==> src/rtl/risc_pkg.sv <==
// ---------------------------------------------------------------------------
// risc_pkg
//   Shared types and constants for the RV32I run controller slice.
//   - run_state_e : run-controller state encoding (2-bit)
//   - RISC_XLEN   : default core result-bus width
//   - RISC_END_SIG: default end-of-test signature on the core result bus
// ---------------------------------------------------------------------------
package risc_pkg;

    localparam int RISC_XLEN = 32;

    localparam logic [31:0] RISC_END_SIG = 32'h0000_0001;

    typedef enum logic [1:0] {
        IDLE       = 2'd0,
        RESET_HOLD = 2'd1,
        RUN        = 2'd2,
        DONE       = 2'd3
    } run_state_e;

endpackage : risc_pkg

==> src/rtl/risc_trace_buf.sv <==
// ---------------------------------------------------------------------------
// risc_trace_buf
//   Circular trace of the core result bus. While run is high, din is stored
//   whenever it differs from the last stored value (the first sample after
//   clear is always stored). The write pointer wraps so the oldest entry is
//   overwritten; cnt saturates at DEPTH. Reads are combinational and indexed
//   from the oldest entry; an index at or beyond cnt reads as zero.
//   Only instantiated when RUN_CTRL_TRACE_EN is defined.
// Ports
//   clk, rst     clock, asynchronous active-high reset
//   clear        empties the buffer (takes priority over writes)
//   run          core is running; sampling enabled
//   din          core result bus
//   rd_idx       read index, 0 = oldest
//   rd_data      entry at rd_idx, or 0 if rd_idx >= cnt
//   cnt          number of valid entries (0..DEPTH)
// ---------------------------------------------------------------------------
module risc_trace_buf #(
    parameter int XLEN  = 32,
    parameter int DEPTH = 8,
    localparam int AW   = $clog2(DEPTH)
) (
    input  logic            clk,
    input  logic            rst,
    input  logic            clear,
    input  logic            run,
    input  logic [XLEN-1:0] din,
    input  logic [AW-1:0]   rd_idx,
    output logic [XLEN-1:0] rd_data,
    output logic [AW:0]     cnt
);

    logic [XLEN-1:0] mem_q [DEPTH];
    logic [AW-1:0]   wr_ptr_q, wr_ptr_d;
    logic [AW:0]     cnt_q, cnt_d;
    logic [XLEN-1:0] last_q, last_d;
    logic            have_last_q, have_last_d;
    logic            wr_en;
    logic [AW-1:0]   oldest;
    logic [AW-1:0]   rd_ptr;

    // Change filter: consecutive repeats of the same value are not stored.
    assign wr_en = run && !clear && (!have_last_q || (din != last_q));

    // NOTE: every always_comb output gets a default first so no path leaves it unassigned (no latch).
    always_comb begin
        wr_ptr_d    = wr_ptr_q;
        cnt_d       = cnt_q;
        last_d      = last_q;
        have_last_d = have_last_q;
        if (clear) begin
            wr_ptr_d    = '0;
            cnt_d       = '0;
            last_d      = '0;
            have_last_d = 1'b0;
        end else if (wr_en) begin
            // DEPTH is a power of two, so the pointer wraps naturally.
            wr_ptr_d    = wr_ptr_q + AW'(1);
            cnt_d       = (cnt_q == (AW+1)'(DEPTH)) ? cnt_q : cnt_q + (AW+1)'(1);
            last_d      = din;
            have_last_d = 1'b1;
        end
    end

    // NOTE: sequential state uses non-blocking assignments so every flop samples pre-edge values.
    always_ff @(posedge clk or posedge rst) begin
        if (rst) begin
            wr_ptr_q    <= '0;
            cnt_q       <= '0;
            last_q      <= '0;
            have_last_q <= 1'b0;
        end else begin
            wr_ptr_q    <= wr_ptr_d;
            cnt_q       <= cnt_d;
            last_q      <= last_d;
            have_last_q <= have_last_d;
        end
    end

    // NOTE: the storage array is not reset; entries at or beyond cnt are never returned, so its contents are don't-care.
    always_ff @(posedge clk) begin
        if (wr_en) begin
            mem_q[wr_ptr_q] <= din;
        end
    end

    // Until the buffer is full the oldest entry sits at slot 0; once full it
    // is the slot the next write would overwrite.
    assign oldest  = (cnt_q == (AW+1)'(DEPTH)) ? wr_ptr_q : '0;
    assign rd_ptr  = oldest + rd_idx;
    assign rd_data = ({1'b0, rd_idx} < cnt_q) ? mem_q[rd_ptr] : '0;
    assign cnt     = cnt_q;

endmodule : risc_trace_buf

==> src/rtl/risc_run_ctrl.sv <==
// ---------------------------------------------------------------------------
// risc_run_ctrl
//   Run controller for the RV32I core. On start it holds the core in reset
//   for RST_CYCLES cycles, then runs it for at most MAX_CYCLES cycles while
//   watching core_out for END_SIG, and latches the verdict (pass / timeout)
//   together with the final core_out value and the run-cycle count.
//   The core stays parked in reset in IDLE and DONE.
// Configuration
//   RUN_CTRL_TRACE_EN : adds a TRACE_DEPTH-entry change-filtered trace of
//                       core_out and the trace_* ports.
// Ports
//   clk, rst     clock, asynchronous active-high reset
//   start        1-cycle pulse; honoured only in IDLE or DONE
//   core_out     core result bus
//   core_rst     reset to the core (high except in RUN)
//   busy         high in RESET_HOLD and RUN
//   done         high in DONE
//   pass         END_SIG seen (valid with done)
//   timeout      budget exhausted (valid with done)
//   final_out    core_out sampled on the terminating run cycle
//   cycle_count  run cycles elapsed
//   trace_idx    trace read index, 0 = oldest      (RUN_CTRL_TRACE_EN)
//   trace_data   trace entry at trace_idx          (RUN_CTRL_TRACE_EN)
//   trace_cnt    valid trace entries, saturating   (RUN_CTRL_TRACE_EN)
// ---------------------------------------------------------------------------
module risc_run_ctrl
    import risc_pkg::*;
#(
    parameter int              XLEN       = RISC_XLEN,
    parameter int              RST_CYCLES = 2,
    parameter int              MAX_CYCLES = 20,
    parameter int              CNT_W      = 16,
    parameter logic [XLEN-1:0] END_SIG    = XLEN'(RISC_END_SIG)
`ifdef RUN_CTRL_TRACE_EN
   ,parameter int              TRACE_DEPTH = 8
`endif
) (
    input  logic             clk,
    input  logic             rst,
    input  logic             start,
    input  logic [XLEN-1:0]  core_out,
    output logic             core_rst,
    output logic             busy,
    output logic             done,
    output logic             pass,
    output logic             timeout,
    output logic [XLEN-1:0]  final_out,
    output logic [CNT_W-1:0] cycle_count
`ifdef RUN_CTRL_TRACE_EN
   ,input  logic [$clog2(TRACE_DEPTH)-1:0] trace_idx,
    output logic [XLEN-1:0]                trace_data,
    output logic [$clog2(TRACE_DEPTH):0]   trace_cnt
`endif
);

    localparam int HOLD_W = (RST_CYCLES > 1) ? $clog2(RST_CYCLES) : 1;

    run_state_e       state_q, state_d;
    logic [HOLD_W-1:0] hold_cnt_q, hold_cnt_d;
    logic [CNT_W-1:0] cycle_count_q, cycle_count_d;
    logic             pass_q, pass_d;
    logic             timeout_q, timeout_d;
    logic [XLEN-1:0]  final_out_q, final_out_d;
    logic             enter_hold;

    always_comb begin
        state_d       = state_q;
        hold_cnt_d    = hold_cnt_q;
        cycle_count_d = cycle_count_q;
        pass_d        = pass_q;
        timeout_d     = timeout_q;
        final_out_d   = final_out_q;
        enter_hold    = 1'b0;

        case (state_q)
            IDLE: begin
                enter_hold = start;
            end
            RESET_HOLD: begin
                if (hold_cnt_q == HOLD_W'(RST_CYCLES - 1)) begin
                    state_d = RUN;
                end else begin
                    hold_cnt_d = hold_cnt_q + HOLD_W'(1);
                end
            end
            RUN: begin
                // The count includes the terminating cycle, so it freezes at
                // that cycle's value + 1.
                cycle_count_d = cycle_count_q + CNT_W'(1);
                // Signature is tested first so it wins a tie with the budget.
                if (core_out == END_SIG) begin
                    state_d     = DONE;
                    pass_d      = 1'b1;
                    final_out_d = core_out;
                end else if (cycle_count_q == CNT_W'(MAX_CYCLES - 1)) begin
                    state_d     = DONE;
                    timeout_d   = 1'b1;
                    final_out_d = core_out;
                end
            end
            DONE: begin
                enter_hold = start;
            end
            default: begin
                state_d = IDLE;
            end
        endcase

        // A new run clears the previous verdict on the same edge it starts.
        if (enter_hold) begin
            state_d       = RESET_HOLD;
            hold_cnt_d    = '0;
            cycle_count_d = '0;
            pass_d        = 1'b0;
            timeout_d     = 1'b0;
            final_out_d   = '0;
        end
    end

    always_ff @(posedge clk or posedge rst) begin
        if (rst) begin
            state_q       <= IDLE;
            hold_cnt_q    <= '0;
            cycle_count_q <= '0;
            pass_q        <= 1'b0;
            timeout_q     <= 1'b0;
            final_out_q   <= '0;
        end else begin
            state_q       <= state_d;
            hold_cnt_q    <= hold_cnt_d;
            cycle_count_q <= cycle_count_d;
            pass_q        <= pass_d;
            timeout_q     <= timeout_d;
            final_out_q   <= final_out_d;
        end
    end

    // Decoded from the state register, so rst parks the core immediately.
    assign core_rst    = (state_q != RUN);
    assign busy        = (state_q == RESET_HOLD) || (state_q == RUN);
    assign done        = (state_q == DONE);
    assign pass        = pass_q;
    assign timeout     = timeout_q;
    assign final_out   = final_out_q;
    assign cycle_count = cycle_count_q;

`ifdef RUN_CTRL_TRACE_EN
    risc_trace_buf #(
        .XLEN  (XLEN),
        .DEPTH (TRACE_DEPTH)
    ) u_trace_buf (
        .clk     (clk),
        .rst     (rst),
        .clear   (enter_hold),
        .run     (state_q == RUN),
        .din     (core_out),
        .rd_idx  (trace_idx),
        .rd_data (trace_data),
        .cnt     (trace_cnt)
    );
`endif

endmodule : risc_run_ctrl

==> config.mk <==
export PLATFORM = asap7
export DESIGN_NAME = risc_run_ctrl
export DESIGN_NICKNAME = d
export VERILOG_FILES = /design/src/rtl/risc_pkg.sv /design/src/rtl/risc_trace_buf.sv /design/src/rtl/risc_run_ctrl.sv
export SDC_FILE = /design/constraint.sdc
export NUM_CORES = 1
export LEC_CHECK = 0
export BUFFER_PORTS_ARGS = -buffer_cell BUFx2_ASAP7_75t_R
export CAP_MARGIN = 20
export CORE_UTILIZATION = 45
export CORNER = BC
export CTS_CLUSTER_SIZE = 12
export DETAILED_ROUTE_END_ITERATION = 6
export HOLD_SLACK_MARGIN = 6.0
export PLACE_DENSITY = 0.72
export SLEW_MARGIN = 20
export SYNTH_ARGS = -nofsm -noshare
export SYNTH_HDL_FRONTEND = slang
export SYNTH_SLANG_ARGS = --single-unit
==> constraint.sdc <==
# times in ps, capacitances in fF
create_clock -name clk -period 290 [get_ports clk]
set_input_delay 43.5 -clock clk [delete_from_list [all_inputs] [get_ports clk]]
set_output_delay 43.5 -clock clk [all_outputs]
set_load 5 [all_outputs]
==> run_results.csv, run 1 <==
group,metric,value,unit
critical_path,critPathMaxFanout,9,
detailed_routing,dr.pass1.iters,3,
critical_path,cp.required,247,ps
clock_tree,numCtsBuffers,5,
final_layout,antennaDiodeCount,0,
critical_path,start_kind,"register",
detailed_routing,wl_per_cell,1.76,um
timing,worst_slew_pin_slew,151,ps
final_layout,layout-drive-gt1-share,0.317,
global_route,grt_max_degree,54,
die,initial_core_util,0.457,
clock_tree,cts_setup_buffers,0,
detailed_routing,postRouteAntennaNets,0,
critical_path,ff2ff_setup_slack,56,ps
synthesis,yosys.area.top_type_share,0.551,
placement,place_congestion,0.535,
pwr,swShare,0.341,
die,die_x,11.0,um
pwr,clockPowerShare,0.424,
global_route,grt_pass1_vias,2764,
synthesis,netlist_area,36.5,sq um
critical_path,crit_type,"register to output pin",
synthesis,async_flop_share,1.00,
synthesis,synthDistinctLibCells,29,
timing,skew,5.78,ps
pwr,combPwrFrac,0.106,
global_route,grt_pass1_wl,1270,um
final_layout,fill_cells,424,
critical_path,slowest_stage,"DFFASRHQNx1",
clock_tree,insertion_delay,44,ps
pwr,p_switching,117,uW
timing,finalSetupViolCount,0,
die,die_area,121,sq um
critical_path,endpoint,"core_rst",
synthesis,synth_ff_type,"DFFASRHQNx1",
detailed_routing,totalWireLength,797,um
timing,finalCriticalPeriod,245,ps
detailed_routing,viasPerCell,6.48,
critical_path,slowest_delay,69,ps
detailed_routing,drc,0,
pwr,intPower,227,uW
synthesis,ys_seq_area_frac,0.551,
clock_tree,clk_pin_slew,40,ps
pwr,total_leakage_power,0.0233,uW
placement,post_dp_cell_area,46.3,sq um
synthesis,syn_avg_cell_area,0.149,sq um
critical_path,crit_chain,"INVx1 > AND2x2 > INVx1 > BUFx2",
synthesis,synth-seq-cells,53,
placement,hpwl,597,um
die,rows,33,
global_route,grt_usage,0.0799,
clock_tree,cts_tree,"built",
detailed_routing,vias,2943,
final_layout,area_growth,30.2,%
final_layout,multi_input_area,12.6,sq um
synthesis,yosysTopAreaCell,"DFFASRHQNx1",
critical_path,endpoint_kind,"output pin",
clock_tree,ctsLongestPathBuffers,2,
status,outcome,"finished, final reports clean",
critical_path,reg2reg_depth,4,
final_layout,regArea,20.1,sq um
timing,tns,0,ps
synthesis,synth_cells,245,
final_layout,nets,422,
synthesis,synth_commonest_cells,"62 x INVx1, 53 x DFFASRHQNx1, 32 x AO32x1",
final_layout,final_cell_area,47.5,sq um
timing,fmax,4080,MHz
timing,relSlewSlack,0.529,
critical_path,startpoint,"state_q[1]$_DFFE_PP0P_",
clock_tree,cts_root_buf,"BUFx2",
synthesis,yosysWarnings,1,
synthesis,yosys-top-cells-area,"DFFASRHQNx1 55%, AO32x1 10%, INVx1 7.4%, AO21x1 3.6%, OR5x1 2.2%",
die,die_height,11.0,um
critical_path,r2r-end,"final_out[30]$_DFFE_PP0P_",
final_layout,stdcell_count,454,
pwr,p_per_area,7250,nW/um^2
synthesis,yosysMostFrequentCell,"INVx1",
min_path,worstHoldPathType,"input port to register",
clock_tree,cts.sinks,53,
timing,drv_slew,0,
die,ios,88,
critical_path,arrival,201,ps
critical_path,cp_common_cell,"INVx1",
placement,dp.cells,441,
pwr,p_seq_frac,0.470,
placement,portBuffers,87,
global_route,gr-total-overflow,0,
clock_tree,cts.htree.levels,2,
timing,finalHoldViolCount,0,
pwr,ir_drop,2.74,mV
critical_path,reg2reg_from,"state_q[1]$_DFFE_PP0P_",
job,drv_cap,0,
timing,fin_crit_sh,0.844,
detailed_routing,drt_iter0_drc,69,
die,core_region_area,79.9,sq um
timing,rsz0062_at_grt,"no",
-- how the worst min path moves through the flow --
stage / cells after the start / endpoint / slack [ps] / startpoint
2_1_floorplan: 1 / pass$_DFFE_PP0P_ / 37 / pass$_DFFE_PP0P_
3_3_place_gp: 1 / pass$_DFFE_PP0P_ / 40 / pass$_DFFE_PP0P_
3_5_place_dp: 1 / pass$_DFFE_PP0P_ / 39 / pass$_DFFE_PP0P_
4_1_cts: 2 / final_out[5]$_DFFE_PP0P_ / 10 / core_out[5]
5_1_grt: 2 / final_out[1]$_DFFE_PP0P_ / 6 / core_out[1]
6_report: 2 / final_out[14]$_DFFE_PP0P_ / 9 / core_out[14]
-- what timing repair did --
action	CTS	global route
gates resized for setup	0	0
hold endpoints to repair	0	5
hold buffers	0	5
-- routing by layer --
metal	vias up	part of all wire	track usage	wire length, um
M3	236	0.47	0.163	378
M1	1088	-	-	-
M2	1573	0.34	0.174	269
M7	-	0	0	0
M6	0	0	0	0
M4	46	0.14	0.0307	115
M5	0	0.043	0.0240	34
-- critical path, delay by kind of cell (launching register included) --
kind	cells	cell delay, ps
DFF	1	69
and+or+nand+nor	1	25
buffers and inverters	3	62
-- layout by cell type (no fill, tap or decap), drive strengths merged --
master     instances
AOI21              1
DFFASRHQN         53
OR5                7
AND3               9
OA211              3
OA21               3
NAND2              4
OR4                8
OAI21              2
AND4               3
NOR3               1
OAI22              1
NAND3              2
OR2                3
AOI211             1
AND5               2
AND2               4
MAJ                1
NOR2               4
INV               64
XNOR2              2
TIEHI             53
AO21              15
OR3                6
AO31               2
AO32              32
BUF              102
-- area by class of cell --
| type | count | share of cell area |
|---|---|---|
| inverter | 62 | 0.0571 |
| sequential | 53 | 0.423 |
| clock buffer | 6 | 0.0126 |
| tie | 53 | 0.0488 |
| multi-input combinational | 116 | 0.265 |
| clock inverter | 2 | 0.00399 |
| tap | 66 | 0.0405 |
| timing repair buffer | 96 | 0.149 |
-- power groups by stage --
stage / Sequential [uW] / Combinational (uW) / Clock (uW)
after floorplan: 167 / 18.7 / 0
after global placement: 167 / 34.6 / 0
after detailed placement: 167 / 34.7 / 0
after CTS: 162 / 34.8 / 148
after global routing: 162 / 38.8 / 154
final: 162 / 36.6 / 146
-- through the flow --
| step | power, uW | hold slack, ps | setup WS [ps] | utilization |
|---|---|---|---|---|
| finish | 344 | 8.51 | 45.1 | 0.594 |
| global route | 355 | 5.72 | 36.8 | 0.594 |
| CTS | 345 | 9.67 | 45.7 | 0.590 |
| detailed placement | 202 | 39.3 | 47.8 | 0.580 |
| global placement | 202 | 39.9 | 49.1 | 0.580 |
| floorplan | 185 | 37.3 | 77.5 | - |
-- kinds of logic (layout without fill, tap and decap cells) --
kind of cell	count (synthesis)	count (layout)	synth area share
flops	53	53	0.551
compound gates	60	60	0.188
buf+inv	75	166	0.103
xor+xnor	2	2	0.00880
fa+ha+maj	1	1	0.00360
simple gates	53	53	0.145
other cells	1	53	0.00120
-- sequential cells by signal, indices dropped and copies added (netlist names) --
name	cells
state_q	2
pass	1
final_out	32
timeout	1
cycle_count	16
hold_cnt_q	1
Power figures use the tool's default switching activity.
==> run 2, diff against run 1 <==
- ABC_AREA: not set -> 1
- clock period: 290 -> 220 ps (I/O delays scaled with it)
==> run_results.csv, run 2 <==
group,metric,value,unit
synthesis,yosys.area.top_type_share,0.405,
timing,drv_slew,0,
die,die_height,12.5,um
critical_path,critPathMaxFanout,22,
final_layout,layout-drive-gt1-share,0.313,
pwr,p_per_area,19000,nW/um^2
detailed_routing,postRouteAntennaNets,0,
final_layout,multi_input_area,25.5,sq um
synthesis,synthDistinctLibCells,23,
final_layout,nets,597,
timing,relSlewSlack,0.534,
final_layout,fill_cells,603,
detailed_routing,drc,0,
timing,finalSetupViolCount,0,
clock_tree,cts_setup_buffers,0,
timing,fin_crit_sh,0.968,
die,initial_core_util,0.462,
pwr,ir_drop,9.95,mV
timing,finalHoldViolCount,0,
critical_path,crit_type,"register to register",
pwr,total_power,1220,uW
critical_path,arrival,242,ps
clock_tree,insertion_delay,44,ps
synthesis,netlist_area,49.7,sq um
detailed_routing,dr.pass1.iters,2,
timing,finalCriticalPeriod,213,ps
synthesis,synth_commonest_cells,"62 x INVx1, 62 x NAND2x1, 58 x NOR2x1",
clock_tree,cts_root_buf,"BUFx2",
final_layout,area_growth,28.9,%
timing,fin_hold_ws,8.42,ps
clock_tree,ctsLongestPathBuffers,2,
synthesis,syn_avg_cell_area,0.129,sq um
clock_tree,cts.sinks,53,
detailed_routing,viasPerCell,5.94,
die,rows,38,
synthesis,synth_ff_type,"DFFASRHQNx1",
timing,skew,4.83,ps
clock_tree,cts_tree,"built",
timing,tns,0,ps
critical_path,endpoint_kind,"register",
critical_path,slowest_delay,48,ps
critical_path,cp.required,250,ps
final_layout,layout_commonest_cell,"BUFx2",
clock_tree,numCtsBuffers,5,
synthesis,synth-seq-cells,53,
timing,fmax,4700,MHz
timing,rsz0062_at_grt,"no",
global_route,grt_pass1_wl,1690,um
global_route,grt_pass1_vias,3694,
clock_tree,clk_pin_slew,35,ps
final_layout,mostFrequentLayoutCells,"119 x BUFx2, 62 x INVx1, 61 x NAND2x1",
critical_path,slowest_stage,"DFFASRHQNx1",
detailed_routing,drt_iter0_drc,71,
die,die_area,156,sq um
global_route,grt_usage,0.0841,
synthesis,yosys-top-cells-area,"DFFASRHQNx1 40%, NAND2x1 11%, NOR2x1 10%, AOI21x1 9.4%, OAI21x1 6.6%",
global_route,gr-total-overflow,0,
critical_path,start_kind,"register",
critical_path,cp_common_cell,"NOR2x2",
detailed_routing,vias,3798,
min_path,worstHoldPathType,"input port to register",
die,die_x,12.5,um
synthesis,synth_cells,384,
placement,hpwl,786,um
clock_tree,cts.htree.levels,2,
global_route,grt_max_degree,54,
synthesis,yosysWarnings,1,
detailed_routing,totalWireLength,1020,um
synthesis,async_flop_share,1.00,
critical_path,critPathBufInv,3,
detailed_routing,wl_per_cell,1.60,um
timing,worst_slew_pin_slew,149,ps
die,ios,88,
placement,place_congestion,0.517,
synthesis,ys_seq_area_frac,0.405,
critical_path,crit_chain,"BUFx3 > NOR2x2 > NOR2x2 > NAND2x2 > INVx1 > BUFx6f > AOI21x1",
die,core_region_area,107,sq um
synthesis,yosysTopAreaCell,"DFFASRHQNx1",
final_layout,antennaDiodeCount,0,
final_layout,regArea,20.1,sq um
job,drv_cap,0,
final_layout,largest_reg_flops,32,
status,outcome,"finished, final reports clean",
critical_path,path_delay_family,"buffers and inverters",
pwr,total_leakage_power,0.0332,uW
placement,portBuffers,87,
[run 2: cell count changes after synthesis, sizes merged, moves of 7 or more]
cell / delta
AOI211: +8
NOR2: +56
AND2: +13
NAND2: +59
AOI21: +39
OR5: -7
OR4: -8
OAI21: +26
AO32: -32
[run 2: cells by family (layout without fill, tap and decap cells)]
logic type / count (synthesis) / in the layout / synth area share
other: 1 / 53 / 0.000881
flip-flops: 53 / 53 / 0.405
buffers and inverters: 81 / 208 / 0.0819
AND/OR/NAND/NOR: 154 / 154 / 0.286
AO/OA/AOI/OAI: 95 / 95 / 0.227
[run 2: worst min-delay path: stages]
cell and delay (ps):
BUFx2 10, BUFx2 13, OAI21x1 5, AOI21x1 6
[run 2: worst paths after layout]
path | endpoint | slack (ps) | cells past startpoint | start
setup / recovery | final_out[18]$_DFFE_PP0P_ | 7 | 7 | state_q[1]$_DFFE_PP0P_
hold / removal | final_out[17]$_DFFE_PP0P_ | 8 | 4 | core_out[17]
setup reg to reg | final_out[18]$_DFFE_PP0P_ | 7 | 7 | state_q[1]$_DFFE_PP0P_
hold reg to reg | final_out[8]$_DFFE_PP0P_ | 49 | 3 | final_out[8]$_DFFE_PP0P_
max in group asynchronous | final_out[20]$_DFFE_PP0P_ | 161 | 3 | rst
min in group asynchronous | final_out[15]$_DFFE_PP0P_ | 10 | 3 | rst
[run 2: metrics by stage]
stage          setup slack, ps  cells  utilization  area (sq um)
2_1_floorplan            0.130    436            -          51.9
3_3_place_gp              16.1    605        0.571          61.4
3_5_place_dp              10.6    605        0.571          61.4
4_1_cts                   4.61    636        0.593          63.7
5_1_grt                  0.511    639        0.596          64.0
6_report                  7.07    639        0.596          64.0
[run 2: report_power, final]
part           internal [uW]  total [uW]  switching (uW)
clock network           60.2         177             117
registers                320         350            29.1
logic                    241         691             450
total                    622        1220             596
[run 2: layout make-up]
cell class	count	area share
clock buffers	7	0.00957
clock inverters	1	0.00114
inverters	67	0.0469
multi-input cells	249	0.399
flip-flops and latches	53	0.314
well taps	76	0.0346
tie cells	53	0.0362
repair buffers	133	0.159
[run 2: layer usage]
layer	GRT usage	vias to the layer above	routed length (um)
M7	0	-	0
M6	0	0	0
M5	0.0261	0	48
M4	0.0253	54	96
M3	0.178	194	520
M2	0.181	2059	358
M1	-	1491	-
[run 2: repair_timing]
action | 4_1_cts | 5_1_grt
hold endpoints to repair | 23 | 3
endpoints found under the setup margin | 0 | 9
hold buffers | 23 | 3
resized for setup | 0 | 2
